**src/rtl/registro_digitos_param.sv**
```systemverilog
// Keypad digit-entry buffer: N slots of W bits with backspace, clear, enter-to-latch
// and a selectable full-buffer policy. Slot 0 always holds the newest digit.
module registro_digitos_param #(
  parameter int N          = 4,
  parameter int W          = 5,
  parameter int BLANK      = 16,
  parameter int MAX_DIGIT  = 16,
  parameter int KEY_BKSP   = 17,
  parameter int KEY_CLR    = 18,
  parameter int KEY_ENT    = 19,
  parameter int OVERWRITE  = 1,
  parameter int CLR_ON_ENT = 1
) (
  input  logic                   clk,
  input  logic                   reset,
  input  logic                   evento_tecla,
  input  logic [W-1:0]           tecla,
  output logic [N*W-1:0]         registro_flat,
  output logic [$clog2(N+1)-1:0] cuenta,
  output logic                   lleno,
  output logic [N*W-1:0]         valor_flat,
  output logic                   valor_valido,
  output logic                   desborde
);

  localparam int CW = $clog2(N+1);
  localparam logic [W-1:0]  BLANK_C = W'(BLANK);
  localparam logic [W-1:0]  DIG_C   = W'(MAX_DIGIT);
  localparam logic [W-1:0]  BKSP_C  = W'(KEY_BKSP);
  localparam logic [W-1:0]  CLR_C   = W'(KEY_CLR);
  localparam logic [W-1:0]  ENT_C   = W'(KEY_ENT);
  localparam logic [CW-1:0] N_C     = CW'(N);

  logic [N*W-1:0] all_blank;
  logic [N*W-1:0] registro_n;
  logic [N*W-1:0] valor_n;
  logic [CW-1:0]  cuenta_n;
  logic           valor_valido_n;
  logic           desborde_n;

  always_comb begin
    for (int k = 0; k < N; k++) all_blank[k*W +: W] = BLANK_C;
  end

  // Next-state decode: at most one key action per cycle
  always_comb begin
    registro_n     = registro_flat;
    valor_n        = valor_flat;
    cuenta_n       = cuenta;
    valor_valido_n = 1'b0;
    desborde_n     = 1'b0;
    if (evento_tecla) begin
      if (tecla < DIG_C) begin
        if (cuenta != N_C || OVERWRITE != 0) begin
          for (int k = N-1; k >= 1; k--) registro_n[k*W +: W] = registro_flat[(k-1)*W +: W];
          registro_n[0 +: W] = tecla;
        end
        if (cuenta != N_C) cuenta_n = cuenta + CW'(1);
        else               desborde_n = 1'b1;
      end else if (tecla == BKSP_C) begin
        if (cuenta != '0) begin
          for (int k = 0; k < N-1; k++) registro_n[k*W +: W] = registro_flat[(k+1)*W +: W];
          registro_n[(N-1)*W +: W] = BLANK_C;
          cuenta_n = cuenta - CW'(1);
        end
      end else if (tecla == CLR_C) begin
        registro_n = all_blank;
        cuenta_n   = '0;
      end else if (tecla == ENT_C) begin
        if (cuenta != '0) begin
          valor_n        = registro_flat;
          valor_valido_n = 1'b1;
          if (CLR_ON_ENT != 0) begin
            registro_n = all_blank;
            cuenta_n   = '0;
          end
        end
      end
    end
  end

  // Register stage: reset discards any entry and suppresses strobes
  always_ff @(posedge clk) begin
    if (!reset) begin
      registro_flat <= all_blank;
      valor_flat    <= all_blank;
      cuenta        <= '0;
      lleno         <= 1'b0;
      valor_valido  <= 1'b0;
      desborde      <= 1'b0;
    end else begin
      registro_flat <= registro_n;
      valor_flat    <= valor_n;
      cuenta        <= cuenta_n;
      lleno         <= (cuenta_n == N_C);
      valor_valido  <= valor_valido_n;
      desborde      <= desborde_n;
    end
  end

endmodule
```
**config.mk**
```make
export PLATFORM = asap7
export DESIGN_NAME = registro_digitos_param
export DESIGN_NICKNAME = d
export VERILOG_FILES = /design/src/rtl/registro_digitos_param.sv
export SDC_FILE = /design/constraint.sdc
export NUM_CORES = 1
export LEC_CHECK = 0
export BUFFER_PORTS_ARGS = -buffer_cell BUFx2_ASAP7_75t_R
export CORE_MARGIN = 2
export CORE_UTILIZATION = 45
export CORNER = BC
export CTS_BUF_LIST = BUFx16f_ASAP7_75t_R
export DETAILED_ROUTE_END_ITERATION = 6
export PLACE_DENSITY = 0.69
export REMOVE_ABC_BUFFERS = 1
export SLEW_MARGIN = 20
export SYNTH_ARGS = -nofsm -noshare
export SYNTH_HDL_FRONTEND = slang
export SYNTH_SLANG_ARGS = --single-unit
```
**constraint.sdc**
```tcl
# times in ps, capacitances in fF
create_clock -name clk -period 520 [get_ports clk]
set_input_delay 156 -clock clk [delete_from_list [all_inputs] [get_ports clk]]
set_output_delay 156 -clock clk [all_outputs]
set_load 10 [all_outputs]
```
**asap7_excerpts/config.mk**
```make
# From asap7/config.mk (excerpt)
# A value set with ?= is a default, which the design's own settings replace.
export DONT_USE_CELLS          = *x1p*_ASAP7* *xp*_ASAP7*
export DONT_USE_CELLS          += SDF* ICG*
export MIN_ROUTING_LAYER       ?= M2
export MIN_CLK_ROUTING_LAYER   ?= M4
export MAX_ROUTING_LAYER       ?= M7
```
**asap7_excerpts/tech.lef**
```lef
# From asap7/lef/asap7_tech_1x_201209.lef (excerpt)
LAYER M1
  TYPE ROUTING ;
  DIRECTION VERTICAL ;
  PITCH 0.036 ;
  WIDTH 0.018 ;
END M1
LAYER M2
  TYPE ROUTING ;
  DIRECTION HORIZONTAL ;
  WIDTH 0.018 ;
  PITCH 0.045 0.036 ;
END M2
LAYER M3
  TYPE ROUTING ;
  DIRECTION VERTICAL ;
  PITCH 0.036 ;
  WIDTH 0.018 ;
END M3
LAYER M4
  TYPE ROUTING ;
  DIRECTION HORIZONTAL ;
  PITCH 0.048 ;
  WIDTH 0.024 ;
END M4
LAYER M5
  TYPE ROUTING ;
  DIRECTION VERTICAL ;
  PITCH 0.048 ;
  WIDTH 0.024 ;
END M5
LAYER M6
  TYPE ROUTING ;
  DIRECTION HORIZONTAL ;
  PITCH 0.064 ;
  WIDTH 0.032 ;
END M6
LAYER M7
  TYPE ROUTING ;
  DIRECTION VERTICAL ;
  PITCH 0.064 ;
  WIDTH 0.032 ;
  TYPE ROUTING ;
  DIRECTION VERTICAL ;
END M7
# From asap7/lef/asap7sc7p5t_28_R_1x_220121a.lef (excerpt)
SITE asap7sc7p5t
  CLASS CORE ;
  SIZE 0.054 BY 0.270 ;
END asap7sc7p5t
```
**asap7_excerpts/setRC.tcl**
```tcl
# From asap7/setRC.tcl (excerpt)
# kohm/um and fF/um, for estimates until the routed wires are extracted.
set_layer_rc -layer M2 -resistance 4.62311E-02 -capacitance 1.84542E-01
set_layer_rc -layer M3 -resistance 3.63251E-02 -capacitance 1.53955E-01
set_layer_rc -layer M4 -resistance 2.03083E-02 -capacitance 1.89434E-01
set_layer_rc -layer M5 -resistance 1.93005E-02 -capacitance 1.71593E-01
set_layer_rc -layer M6 -resistance 1.18619E-02 -capacitance 1.76146E-01
set_layer_rc -layer M7 -resistance 1.25311E-02 -capacitance 1.47030E-01
set_wire_rc -signal -resistance 3.23151E-02 -capacitance 1.73323E-01
set_wire_rc -clock -resistance 5.13971E-02 -capacitance 1.44549E-01
```
**asap7_excerpts/cells.lib**
```liberty
/* Parts of the Liberty data used for synthesis and timing (excerpt, values as in the source). It
   holds, for a selection of cell families, the type with the most instances after synthesis of run
   1. Some cells of the worst setup path after layout of run 1 are included. Some of that path's
   arcs have their delay table, with only the index points near the path's slews and loads. Of an
   arc's conditions, only those that set its delay on the path are kept. Units and nominal
   conditions, the same in each file, are given once. Other cells, attributes and tables are
   omitted. */
/* asap7/lib/NLDM/asap7sc7p5t_INVBUF_RVT_FF_nldm_220122.lib.gz */
library (asap7sc7p5t_INVBUF_RVT_FF_nldm_211120) {
  delay_model : table_lookup;
  capacitive_load_unit (1,ff);
  leakage_power_unit : "1pW";
  time_unit : "1ps";
  voltage_unit : "1V";
  input_threshold_pct_fall : 50;
  input_threshold_pct_rise : 50;
  nom_temperature : 0;
  nom_voltage : 0.77;
  output_threshold_pct_fall : 50;
  output_threshold_pct_rise : 50;
  slew_lower_threshold_pct_fall : 10;
  slew_lower_threshold_pct_rise : 10;
  slew_upper_threshold_pct_fall : 90;
  slew_upper_threshold_pct_rise : 90;
  operating_conditions (PVT_0P77V_0C) {
    process : 1;
    temperature : 0;
    voltage : 0.77;
  }
  lu_table_template (delay_template_7x7_x1) {
    variable_1 : input_net_transition;
    variable_2 : total_output_net_capacitance;
  }
  cell (BUFx2_ASAP7_75t_R) {
    area : 0.0729;
    pin (Y) {
      direction : output;
      function : "A";
      timing () {
        related_pin : "A";
        timing_sense : positive_unate;
        timing_type : combinational;
        cell_fall (delay_template_7x7_x1) {
          index_1 ("5, 10");
          index_2 ("23.04, 46.08");
          values ( \
            "39.8217, 66.6058", \
            "41.4448, 68.2199" \
          );
        }
      }
    }
    pin (A) {
      direction : input;
      capacitance : 0.577042;
      rise_capacitance : 0.577042;
      fall_capacitance : 0.576706;
    }
  }
  cell (BUFx3_ASAP7_75t_R) {
    area : 0.08748;
    pin (Y) {
      direction : output;
      function : "A";
      timing () {
        related_pin : "A";
        timing_sense : positive_unate;
        timing_type : combinational;
        cell_fall (delay_template_7x7_x1) {
          index_1 ("40, 80, 160");
          index_2 ("5.76, 11.52, 23.04");
          values ( \
            "26.0286, 30.9357, 40.0614", \
            "32.795, 37.8172, 47.0131", \
            "42.1467, 47.4446, 56.6964" \
          );
        }
      }
    }
    pin (A) {
      direction : input;
      capacitance : 0.693513;
      rise_capacitance : 0.693366;
      fall_capacitance : 0.693513;
    }
  }
  cell (INVx1_ASAP7_75t_R) {
    area : 0.04374;
    leakage_power () {
      value : 32.6162;
    }
    pin (Y) {
      direction : output;
      function : "!A";
    }
    pin (A) {
      direction : input;
      capacitance : 0.683716;
      rise_capacitance : 0.683678;
      fall_capacitance : 0.683716;
    }
  }
}
/* asap7/lib/NLDM/asap7sc7p5t_OA_RVT_FF_nldm_211120.lib.gz */
library (asap7sc7p5t_OA_RVT_FF_nldm_211120) {
  lu_table_template (delay_template_7x7_x1) {
    variable_1 : input_net_transition;
    variable_2 : total_output_net_capacitance;
  }
  cell (OA211x2_ASAP7_75t_R) {
    area : 0.11664;
    leakage_power () {
      value : 109.87;
    }
    pin (Y) {
      direction : output;
      function : "(A1 * B * C) + (A2 * B * C)";
      timing () {
        related_pin : "B";
        timing_sense : positive_unate;
        timing_type : combinational;
        when : "(A1 * !A2 * C)";
        cell_rise (delay_template_7x7_x1) {
          index_1 ("10, 20");
          index_2 ("1.44, 2.88, 5.76");
          values ( \
            "21.0047, 23.8775, 28.6563", \
            "23.1398, 26.0131, 30.7879" \
          );
        }
      }
    }
    pin (A1) {
      direction : input;
      capacitance : 0.541166;
      rise_capacitance : 0.536639;
      fall_capacitance : 0.541166;
    }
    pin (A2) {
      direction : input;
      capacitance : 0.570419;
      rise_capacitance : 0.570067;
      fall_capacitance : 0.570419;
    }
    pin (B) {
      direction : input;
      capacitance : 0.437017;
      rise_capacitance : 0.437017;
      fall_capacitance : 0.430291;
    }
    pin (C) {
      direction : input;
      capacitance : 0.447261;
      rise_capacitance : 0.447261;
      fall_capacitance : 0.439142;
    }
  }
}
/* asap7/lib/NLDM/asap7sc7p5t_SIMPLE_RVT_FF_nldm_211120.lib.gz */
library (asap7sc7p5t_SIMPLE_RVT_FF_nldm_250407) {
  lu_table_template (delay_template_7x7) {
    variable_1 : input_net_transition;
    variable_2 : total_output_net_capacitance;
  }
  cell (AND4x1_ASAP7_75t_R) {
    area : 0.10206;
    pin (Y) {
      direction : output;
      function : "(A * B * C * D)";
      timing () {
        related_pin : "D";
        timing_sense : positive_unate;
        timing_type : combinational;
        cell_fall (delay_template_7x7) {
          index_1 ("40, 80, 160");
          index_2 ("0.72, 1.44, 2.88");
          values ( \
            "21.0264, 23.119, 26.7831", \
            "26.9469, 29.1574, 32.8986", \
            "35.0162, 37.4729, 41.4038" \
          );
        }
      }
    }
    pin (A) {
      direction : input;
      capacitance : 0.65759;
      rise_capacitance : 0.656388;
      fall_capacitance : 0.65759;
    }
    pin (B) {
      direction : input;
      capacitance : 0.613859;
      rise_capacitance : 0.613859;
      fall_capacitance : 0.603316;
    }
    pin (C) {
      direction : input;
      capacitance : 0.612111;
      rise_capacitance : 0.612111;
      fall_capacitance : 0.600632;
    }
    pin (D) {
      direction : input;
      capacitance : 0.630056;
      rise_capacitance : 0.630056;
      fall_capacitance : 0.617848;
    }
  }
  cell (NAND2x1_ASAP7_75t_R) {
    area : 0.08748;
    cell_leakage_power : 73.0228;
    leakage_power () {
      value : 73.0228;
    }
    pin (Y) {
      direction : output;
      function : "(!A) + (!B)";
      timing () {
        related_pin : "B";
        timing_sense : negative_unate;
        timing_type : combinational;
        cell_rise (delay_template_7x7) {
          index_1 ("40, 80");
          index_2 ("0.72, 1.44");
          values ( \
            "13.3297, 16.99", \
            "18.2496, 23.0692" \
          );
        }
      }
    }
    pin (A) {
      direction : input;
      capacitance : 1.07898;
      rise_capacitance : 1.07898;
      fall_capacitance : 1.04531;
    }
    pin (B) {
      direction : input;
      capacitance : 1.08055;
      rise_capacitance : 1.07894;
      fall_capacitance : 1.08055;
    }
  }
  cell (OR3x1_ASAP7_75t_R) {
    area : 0.08748;
    pin (Y) {
      direction : output;
      function : "(A) + (B) + (C)";
      timing () {
        related_pin : "C";
        timing_sense : positive_unate;
        timing_type : combinational;
        cell_fall (delay_template_7x7) {
          index_1 ("5, 10, 20");
          index_2 ("5.76, 11.52, 23.04");
          values ( \
            "33.9556, 47.627, 74.3527", \
            "34.8433, 48.5186, 75.2448", \
            "36.5426, 50.231, 76.9363" \
          );
        }
      }
    }
    pin (A) {
      direction : input;
      capacitance : 0.653695;
      rise_capacitance : 0.653695;
      fall_capacitance : 0.652467;
    }
    pin (B) {
      direction : input;
      capacitance : 0.613187;
      rise_capacitance : 0.60146;
      fall_capacitance : 0.613187;
    }
    pin (C) {
      direction : input;
      capacitance : 0.646268;
      rise_capacitance : 0.633163;
      fall_capacitance : 0.646268;
    }
  }
}
/* asap7/lib/NLDM/asap7sc7p5t_SEQ_RVT_FF_nldm_220123.lib */
library (asap7sc7p5t_SEQ_RVT_FF_nldm_220123) {
  cell (DFFHQNx1_ASAP7_75t_R) {
    area : 0.2916;
    leakage_power () {
      value : 150.698;
    }
    pin (QN) {
      direction : output;
      function : "IQN";
    }
    pin (CLK) {
      direction : input;
      capacitance : 0.52201;
      rise_capacitance : 0.517449;
      fall_capacitance : 0.52201;
    }
    pin (D) {
      direction : input;
      capacitance : 0.62135;
      rise_capacitance : 0.62135;
      fall_capacitance : 0.619256;
    }
    ff (IQN,IQNN) {
      clocked_on : "CLK";
      next_state : "!D";
    }
  }
}
```
Word-level counts from Yosys, hierarchy flattened
Cells that the tools add are included.
{"block": "word_totals", "ff_bits": 46, "wordCells": 44, "inputBits": 8}
{"block": "op_classes", "n_reduce_logical": 7, "n_bitwise": 6, "addsub": 2, "n_eq_ne": 6, "order_cmp": 1, "n_mux": 16}
{"op": "2-to-1 mux 20 bit", "n": 6}
{"op": "2-to-1 mux 3 bit", "n": 8}
{"op": "== test 5 bit, second input constant", "n": 3}
{"op": "inverter 1 bit", "n": 6}
{"op": "AND reduction 6 bit", "n": 1}
{"op": "nonzero test 3 bit", "n": 2}
{"op": "OR reduction 6 bit", "n": 1}
{"op": "less-than comparator 5 bit, second input constant", "n": 1}
{"op": "AND reduction 4 bit", "n": 1}
{"op": "nonzero test 4 bit", "n": 1}
{"op": "adder 3 x 1 -> 3 bit, second input constant", "n": 1}
{"op": "== test 3 bit, second input constant", "n": 1}
{"op": "!= test 3 x 2 -> 1 bit, second input constant", "n": 1}
{"op": "!= test 3 bit, second input constant", "n": 1}
{"op": "AND reduction 3 bit", "n": 1}
{"op": "subtractor 3 x 1 -> 3 bit, second input constant", "n": 1}
{"op": "2-to-1 mux 1 bit", "n": 2}

Longest topological paths before layout
Gate-level depths: netlist of run 1.
{"block": "depth", "word_depth": 8, "mapped_depth": 8, "ltp_nobuf": 5}

Least setup slack after synthesis of run 1
No wires, ideal clock.
{"block": "synth_timing", "kind": "input to register", "start": "in tecla[4]", "end": "reg registro_flat[18]", "stages": 8, "setup_slack_ps": 219.1, "arrival_ps": 285.9, "setup_time_ps": 15.0, "path_buffers": 3, "t_required_ps": 505.0, "cell_sequence": "BUFx6f > AND4x1 > OA31x2 > OR3x1 > BUFx6f > BUFx12f > AND3x1 > OR2x2"}
{"block": "synth_via", "elab_chain_len": 4, "word_cells_on_any_way": 11}
{"item": "start: declaration", "line_no": "17", "source": "input logic [W-1:0] tecla,"}
{"item": "parallel branches: the longest is 4 deep, another holds less-than comparator 5 bit"}
{"item": "end signal: assignment", "line_no": "85", "source": "registro_flat <= all_blank;"}
{"item": "end signal: assignment", "line_no": "92", "source": "registro_flat <= registro_n;"}
{"item": "end: declaration", "line_no": "18", "source": "output logic [N*W-1:0] registro_flat,"}
Several ways; the timed one is not identified.
A chain may end at the register's enable or synchronous reset.

Worst setup path after layout of run 1
{"block": "layout_timing", "start": "in tecla[4]", "end": "reg registro_flat[8]"}
Same word-level chain as after synthesis.

The excerpt's cells in the synthesized netlist of run 1
{"cell_type": "INVx1", "n": 50, "total_area_um2": 2.187}
{"cell_type": "DFFHQNx1", "n": 46, "total_area_um2": 13.414}
{"cell_type": "NAND2x1", "n": 38, "total_area_um2": 3.324}
{"cell_type": "OA211x2", "n": 29, "total_area_um2": 3.383}
{"cell_type": "BUFx2", "n": 13, "total_area_um2": 0.948}
{"cell_type": "OR3x1", "n": 6, "total_area_um2": 0.525}
{"cell_type": "AND4x1", "n": 5, "total_area_um2": 0.510}
{"cell_type": "BUFx3", "n": 2, "total_area_um2": 0.175}
{"cell_type": "other types (21)", "n": 75, "total_area_um2": 8.573}
{"cell_type": "total", "n": 264, "total_area_um2": 33.038}

Worst setup path after layout of run 1, arc by arc
Extracted parasitics: loads include the wires, and delays are computed at the effective capacitance, not at the whole load.
{"block": "layout_path_start", "kind": "input to register", "port_arrival_ps": 156.0}
{"cell_type": "BUFx2", "pins": "A->Y", "edge_in_out": "fall->fall", "input_wire_delay_ps": 0.1, "input_slew_ps": 0.3, "fanout": 25, "load_cap_fF": 27.37, "cell_delay_ps": 38.3}
{"cell_type": "AND4x1", "pins": "D->Y", "edge_in_out": "fall->fall", "input_wire_delay_ps": 5.6, "input_slew_ps": 80.4, "fanout": 1, "load_cap_fF": 0.58, "cell_delay_ps": 26.5}
{"cell_type": "OA31x2", "pins": "B1->Y", "edge_in_out": "fall->fall", "input_wire_delay_ps": 0.0, "input_slew_ps": 7.5, "fanout": 1, "load_cap_fF": 0.70, "cell_delay_ps": 18.4}
{"cell_type": "OR3x1", "pins": "C->Y", "edge_in_out": "fall->fall", "input_wire_delay_ps": 0.1, "input_slew_ps": 7.6, "fanout": 16, "load_cap_fF": 14.77, "cell_delay_ps": 54.2}
{"cell_type": "BUFx3", "pins": "A->Y", "edge_in_out": "fall->fall", "input_wire_delay_ps": 2.1, "input_slew_ps": 81.8, "fanout": 21, "load_cap_fF": 18.76, "cell_delay_ps": 41.5}
{"cell_type": "NAND2x1", "pins": "B->Y", "edge_in_out": "fall->rise", "input_wire_delay_ps": 5.3, "input_slew_ps": 42.0, "fanout": 1, "load_cap_fF": 0.48, "cell_delay_ps": 12.3}
{"cell_type": "OA211x2", "pins": "B->Y", "edge_in_out": "rise->rise", "input_wire_delay_ps": 0.0, "input_slew_ps": 15.6, "fanout": 1, "load_cap_fF": 0.84, "cell_delay_ps": 21.0}
{"block": "layout_path_end", "arrival_ps": 381.4, "t_required_ps": 542.1, "setup_slack_ps": 160.7}

==> results of run 1 <==
==> path summary, 6_finish.rpt <==
kind / end / slack (ps) / start / cells after the start
max: registro_flat[8] / 161 / tecla[4] / 7
min: valor_flat[10] / 51 / valor_flat[10] / 2
max reg2reg: registro_flat[16] / 276 / cuenta[0] / 6
min reg2reg: valor_flat[10] / 51 / valor_flat[10] / 2
==> power by group <==
part	switching [uW]	internal (uW)
combinational	26.9	13.7
sequential	5.91	139
clock	54.7	90.1
==> state kept, by name, summed over array words and instances (netlist names) <==
register and count:
registro_flat 20, valor_valido 1, desborde 1, lleno 1, cuenta 3, valor_flat 20
==> per-stage QoR <==
step / hold slack [ps] / utilization [%] / power, uW / std cells
after global routing: 52.3 / 53.7 / 338 / 365
final: 51.4 / 53.7 / 330 / 365
after floorplan: 50.8 / - / 179 / 241
after global placement: 51.1 / 51.2 / 189 / 357
after CTS: 51.8 / 53.7 / 332 / 365
after detailed placement: 51.0 / 51.2 / 190 / 357
==> area by class of cell <==
type	instances	area, um2	area share [%]
clock buffers	5	1.60	4.21
clock inverters	3	0.204	0.536
inverters	50	2.19	5.74
multi-input cells	145	14.9	39.2
flip-flops and latches	46	13.4	35.2
well taps	62	1.81	4.74
repair buffers	54	3.95	10.4
==> synthesized netlist by cell type <==
cell / instances / share of area (%)
NAND2x1: 38 / 10
OA21x2: 5 / 1.5
NOR2x1: 8 / 2.1
BUFx3: 2 / 0.53
AOI21x1: 1 / 0.35
AND3x2: 1 / 0.31
AOI221x1: 1 / 0.62
DFFHQNx1: 46 / 41
INVx1: 50 / 6.6
AND2x2: 2 / 0.53
BUFx2: 13 / 2.9
NAND2x2: 1 / 0.44
AND4x1: 5 / 1.5
AO21x2: 1 / 0.31
OR4x1: 3 / 0.93
BUFx12f: 2 / 1.6
AO21x1: 11 / 2.9
OR3x1: 6 / 1.6
AND3x1: 5 / 1.3
OA31x2: 1 / 0.66
XNOR2x2: 1 / 0.49
BUFx4f: 1 / 0.35
OR2x2: 12 / 3.2
OAI21x1: 1 / 0.35
OA211x2: 29 / 10
OA22x2: 2 / 0.88
AO221x1: 2 / 0.88
OAI22x1: 9 / 4.0
BUFx6f: 5 / 2.2
==> metal layers <==
metal / GRT usage (%) / part of all wire, % / vias up
M7: 0 / 0 / -
M5: 2.16 / 5.6 / 0
M6: 0 / 0 / 0
M2: 10.5 / 41 / 1148
M1: - / - / 932
M4: 2.06 / 8.6 / 38
M3: 8.83 / 45 / 123
==> kinds of logic after synthesis <==
logic type	count (synthesis)
and+or+nand+nor	81
buffers and inverters	73
AOI/OAI and AO/OA	63
DFF	46
xor gates and xnor gates	1
==> worst max-delay path: cells and delay by family <==
| kind | cells | cell delay [ps] |
|---|---|---|
| buffers and inverters | 2 | 80 |
| AO/OA/AOI/OAI | 2 | 39 |
| AND/OR/NAND/NOR | 3 | 93 |
==> reports/metrics.csv, run 1 <==
metric;value;unit
Final WS setup;161;ps
row count;31;
global-route wire length before repair;1020;um
vias in the first global route;2103;
DRC violations left;0;
core area;71.0;um2
yosys warns;1;
initial drt markers;46;
Num CTS Buffers;5;
critical path's slowest cell;OR3x1;
Placer Congestion;0.524;
Slew Viols, Final;0;
WP data required;542;ps
main combinational cell family by area after synthesis;compound AO/OA/AOI/OAI gates;
FF+latch count, synth;46;
layout cell share with drive strength beyond 1;38.6;%
Post-DP HPWL;461;um
M4 wire len;54;um
Seq/Total Area, Yosys;40.6;%
commonest non-fill, non-tap cell in the layout;BUFx2;
fraction of the mapped netlist area in adder cells;0;%
Die H;12.6;um
largest net degree at the start of global routing;42;
Least-Margin Pin Slew;138;ps
CTS tree;built;
Clock Skews;2.89;ps
# H-tree levels;2;
IR drop worst, VDD;0.00281;V
type of origin of the critical path;input port;
P&R area growth vs syn;15.4;%
RSZ-0062 raised after global routing;false;
Distinct cells, synth;29;
Setup WS pre-CTS;126;ps
M2 wire length;257;um
Relative slew margins;56.8;%
final WL;629;um
outcome;finished, final reports clean;
CTS root buffer;BUFx16f;
filler instances;410;
Syn Area/Cell;0.125;um2
Final Net Count;310;
ANT cells;0;
clk slew on worst S/H paths;9;ps
Crit. End Element;register;
mapped cell area;33.0;um2
Post-DP Area;36.3;um2
CP arrival;381;ps
WL per Instance;1.72;um
Sink Count;46;
First-pass DRT Iterations;4;
xor and xnor fraction of the mapped netlist area;0.485;%
WL M3;281;um
CTS resizes;0;
simple logic cell fraction of the synthesized area;22.0;%
crit share post-route;69.1;%
latest clock arrival within the worst-skew pair;33;ps
gr ovfl total;0;
Final Hold Fails;0;
critical path's largest stage delay;54;ps
Final Setup Violations;0;
setup TNS;0;ps
WS Path Type;in -> reg;
Mapped Cells;264;
Die Footprint;158;um2
via count;2241;
worst hold path type;reg -> reg;
Detail Route Antenna Nets;0;
GRT Total Usage;4.81;%
Final Instance Area;38.1;um2
Post-CTS Hold Fix Bufs;0;
port bufs;53;
max cap viols;0;
drt via density;6.14;
Crit Path Max Fanout;25;
CP Cell Sequence;BUFx2 > AND4x1 > OA31x2 > OR3x1 > BUFx3 > NAND2x1 > OA211x2;
Final Critical Period;359;ps
maximum clock path buffer count;2;
width of the die;12.6;um
power density cells;8670;nW/um2
io pins;54;
fmax;2780;MHz
initial core utilization;46.6;%
Leakage;0.0252;uW
Compound-Gate Fraction of Synth Area;22.7;%
setup bufs post-CTS;0;
most frequent cells in the layout;BUFx2, INVx1, DFFHQNx1;
Power figures use the tool's default switching activity.
==> run 2, diff against run 1 <==
==> constraint.sdc (replaced) <==
# times in ps, capacitances in fF
create_clock -name clk -period 335 [get_ports clk]
set_input_delay 100.5 -clock clk [delete_from_list [all_inputs] [get_ports clk]]
set_output_delay 100.5 -clock clk [all_outputs]
set_load 10 [all_outputs]
==> run 2 against run 1 <==
Clock skew down 0.57 ps. Critical path depth unchanged. Global-route usage up 0.12 points. Worst setup slack worse by 66 ps. Clock power up 48%. Via count up 1.4%. First-iteration DRC count up 120%. Utilization up 0.41 points.
==> reports/metrics.csv, run 2 (synthesis results as in run 1) <==
metric;value;unit
critical path's largest stage delay;45;ps
gr ovfl total;0;
GRT Total Usage;4.92;%
CP Cell Sequence;BUFx2 > NAND2x2 > NOR2x1 > OA211x2 > BUFx6f > OR2x2 > AO21x1;
Crit Path Max Fanout;28;
outcome;finished, final reports clean;
filler instances;396;
CTS root buffer;BUFx16f;
initial drt markers;103;
Sink Count;46;
CTS tree;built;
row count;31;
power density cells;13200;nW/um2
Num CTS Buffers;5;
Die H;12.6;um
IR drop worst, VDD;0.00417;V
Worst Hold Path Cells;2;
commonest non-fill, non-tap cell in the layout;BUFx2;
latest clock arrival within the worst-skew pair;32;ps
CTS resizes;0;
fmax;4170;MHz
drt via density;6.17;
critical path's slowest cell;OA211x2;
core area;71.0;um2
via count;2272;
final WL;633;um
Final Setup Violations;0;
Slew Viols, Final;0;
M2 wire length;253;um
port bufs;53;
global-route wire length before repair;1030;um
Final Net Count;314;
width of the die;12.6;um
Clock Skews;2.32;ps
Largest regs;registro_flat (20), valor_flat (20), cuenta (3);
RSZ-0062 raised after global routing;false;
Final Instance Area;38.4;um2
WP data required;362;ps
max cap viols;0;
most frequent cells in the layout;BUFx2, INVx1, DFFHQNx1;
Crit path depth;7;
maximum clock path buffer count;2;
Final Critical Period;240;ps
vias in the first global route;2016;
crit share post-route;71.6;%
setup TNS;0;ps
Detail Route Antenna Nets;0;
final total power;505;uW
M4 wire len;63;um
io pins;54;
type of origin of the critical path;input port;
Least-Margin Pin Slew;89.2;ps
Buf+Inv Stages, Crit Path;2;
# H-tree levels;2;
Post-DP Area;36.7;um2
Crit. End Element;register;
Relative slew margins;72.1;%
Final Hold Fails;0;
Post-CTS Hold Fix Bufs;0;
Leakage;0.0256;uW
Die Footprint;158;um2
setup bufs post-CTS;0;
highest routed layer;M5;
Setup WS pre-CTS;62.6;ps
Final WS setup;95.0;ps
worst hold path type;reg -> reg;
ANT cells;0;
First-pass DRT Iterations;4;
area of the multi-input gates;14.9;um2
Placer Congestion;0.538;
P&R area growth vs syn;16.2;%
WL per Instance;1.72;um
DRC violations left;0;
largest net degree at the start of global routing;39;
Post-DP HPWL;471;um
WS Path Type;in -> reg;
clk slew on worst S/H paths;8;ps
reg2reg path depth;5;
layout cell share with drive strength beyond 1;38.6;%
Seq. cell area;13.4;um2
Crit path max-delay family;compound AO/OA/AOI/OAI gates;
WL M3;275;um
CP arrival;267;ps
initial core utilization;46.6;%
==> run 2: changes by cell type in the layout (fill, tap and decap cells not counted), sizes merged <==
cell / before / now
INV: 53 / 52
BUF: 59 / 63
==> run 2: cell type report <==
class	count	share of cell area, %
multi-input combinational	145	38.9
sequential	46	34.9
timing repair buffer	58	11.4
inverter	50	5.69
tap	62	4.71
clock buffer	5	4.18
clock inverter	2	0.228
==> run 2: worst paths after layout <==
check	from	to	slack, ps
worst max-delay path	tecla[0]	valor_flat[9]	95
worst min-delay path	valor_flat[10]	valor_flat[10]	51
worst max register to register	cuenta[0]	valor_flat[9]	130
worst min register to register	valor_flat[10]	valor_flat[10]	51
==> run 2: metrics by stage <==
stage          std cells  hold WS (ps)  utilization (%)
5_1_grt              368          52.2             54.1
6_report             368          51.5             54.1
2_1_floorplan        241          50.8                -
3_5_place_dp         361          51.1             51.7
3_3_place_gp         361          51.1             51.7
4_1_cts              368          51.6             54.1
==> run 2: power by group <==
part	leakage, uW	internal, uW	switching [uW]
registers	0.00724	217	9.17
logic	0.0167	22.0	42.1
clock network	0.00166	137	78.3
==> run 2: worst register-to-register path: cells and delay by family (launching register included) <==
family	cells	stage delay (ps)
buffers and inverters	1	28
and+or+nand+nor	2	57
AOI/OAI and AO/OA	2	55
DFF	1	55
==> run 2: metal layers <==
| layer | up-vias | track usage [%] |
|---|---|---|
| M1 | 939 | - |
| M2 | 1159 | 11.0 |
| M3 | 134 | 8.40 |
| M4 | 40 | 2.45 |
| M5 | 0 | 2.46 |
| M6 | 0 | 0 |
| M7 | - | 0 |
==> run 3, diff against run 2 <==
==> constraint.sdc (replaced) <==
# times in ps, capacitances in fF
create_clock -name clk -period 230 [get_ports clk]
set_input_delay 69 -clock clk [delete_from_list [all_inputs] [get_ports clk]]
set_output_delay 69 -clock clk [all_outputs]
set_load 10 [all_outputs]
==> run 3 against run 2 <==
Clock skew is 0.32 ps higher. Global-route usage rose by 0.18 points. Largest power group is now the clock network. Via count increased by 3.8%. Critical endpoint is now cuenta[1]. Clock power rose by 53%. Cell area grew 3.1%. Final cell count up 2.7%.
==> reports/metrics.csv, run 3 (synthesis results as in run 1) <==
metric;value;unit
row count;31;
via count;2359;
Post-CTS Hold Fix Bufs;0;
clk slew on worst S/H paths;10;ps
fmax;4980;MHz
drt via density;6.24;
initial core utilization;46.6;%
CTS root buffer;BUFx16f;
DRC violations left;0;
CTS resizes;0;
WL per Instance;1.76;um
power density cells;19100;nW/um2
CP arrival;132;ps
IR drop worst, VDD;0.00575;V
# H-tree levels;2;
Placer Congestion;0.534;
Relative slew margins;85.3;%
width of the die;12.6;um
final WL;664;um
ANT cells;0;
Final Critical Period;201;ps
CTS tree;built;
vias in the first global route;2105;
P_int;553;uW
maximum clock path buffer count;2;
clock share of power;43.5;%
final total power;754;uW
WS Path Type;reg -> out;
Final Hold Fails;0;
max cap viols;0;
filler instances;422;
area of the multi-input gates;14.9;um2
Die Footprint;158;um2
io pins;54;
outcome;finished, final reports clean;
type of origin of the critical path;register;
Num CTS Buffers;5;
Psw;201;uW
Die H;12.6;um
Post-DP HPWL;497;um
P&R area growth vs syn;19.8;%
port bufs;53;
Logic pwr share;13.2;%
Least-Margin Pin Slew;46.9;ps
Sink Count;46;
WP data required;161;ps
RSZ-0062 raised after global routing;false;
sw frac;26.7;%
First-pass DRT Iterations;4;
Final WS setup;29.2;ps
Flop pwr share;43.4;%
latest clock arrival within the worst-skew pair;32;ps
Leakage;0.0272;uW
Detail Route Antenna Nets;0;
layout cell share with drive strength beyond 1;41.1;%
global-route wire length before repair;1070;um
initial drt markers;112;
crit share post-route;87.3;%
Setup WS pre-CTS;9.89;ps
Crit Path Max Fanout;8;
worst hold path type;reg -> reg;
gr ovfl total;0;
core area;71.0;um2
most frequent cells in the layout;BUFx2, INVx1, DFFHQNx1;
Seq. cell area;13.4;um2
Final Net Count;323;
Clock Skews;2.64;ps
Slew Viols, Final;0;
Largest regs;registro_flat (20), valor_flat (20), cuenta (3);
commonest non-fill, non-tap cell in the layout;BUFx2;
GRT Total Usage;5.10;%
setup bufs post-CTS;0;
largest net degree at the start of global routing;22;
Crit. End Element;output pin;
Final Setup Violations;0;
-- run 3: changes by cell type in the layout (fill, tap and decap cells not counted) --
cell / previous run / this run
INVx2: 0 / 2
INVx3: 0 / 1
INVx1: 52 / 50
BUFx3: 4 / 8
BUFx6f: 1 / 6
-- run 3: per-layer routing --
layer / track usage, % / vias up / wire, um
M1: - / 958 / -
M2: 11.1 / 1230 / 248
M3: 9.11 / 131 / 308
M4: 2.60 / 40 / 70
M5: 2.29 / 0 / 36
M6: 0 / 0 / 0
M7: 0 / - / 0
-- run 3: path summary, 6_finish.rpt --
| kind | startpoint | to | slack [ps] | depth (start not counted) |
|---|---|---|---|---|
| max | cuenta[1] | cuenta[1] | 29 | 3 |
| min | valor_flat[10] | valor_flat[10] | 52 | 2 |
| max reg2reg | cuenta[0] | valor_flat[4] | 56 | 6 |
| min reg2reg | valor_flat[10] | valor_flat[10] | 52 | 2 |
-- run 3: metrics by stage --
stage | setup TNS (ps) | utilization (%) | hold slack [ps] | instances | area, um2
after floorplan | -479 | - | 50.8 | 241 | 30.5
after global placement | 0 | 53.3 | 51.2 | 370 | 37.8
after detailed placement | 0 | 53.3 | 51.2 | 370 | 37.8
after CTS | 0 | 55.8 | 51.8 | 378 | 39.6
after global routing | 0 | 55.8 | 52.1 | 378 | 39.6
final | 0 | 55.8 | 51.6 | 378 | 39.6
-- run 3: area by class of cell --
type                    count  area share (%)
clock buffers               5            4.05
clock inverters             3           0.479
inverters                  50            5.52
multi-input cells         145            37.8
flip-flops and latches     46            33.9
well taps                  62            4.57
repair buffers             67            13.7
-- run 3: worst max-delay path, stage by stage, from the launching register on --
cell	delay [ps]
DFFHQNx1	37
BUFx3	20
INVx1	12
BUFx2	28
-- run 3: power by group through the flow --
stage	Clock (uW)	Sequential (uW)	Combinational (uW)
after floorplan	0	335	69.1
after detailed placement	0	335	99.6
after global routing	340	327	103
after global placement	0	335	98.8
final	328	327	99.3
after CTS	329	327	99.7
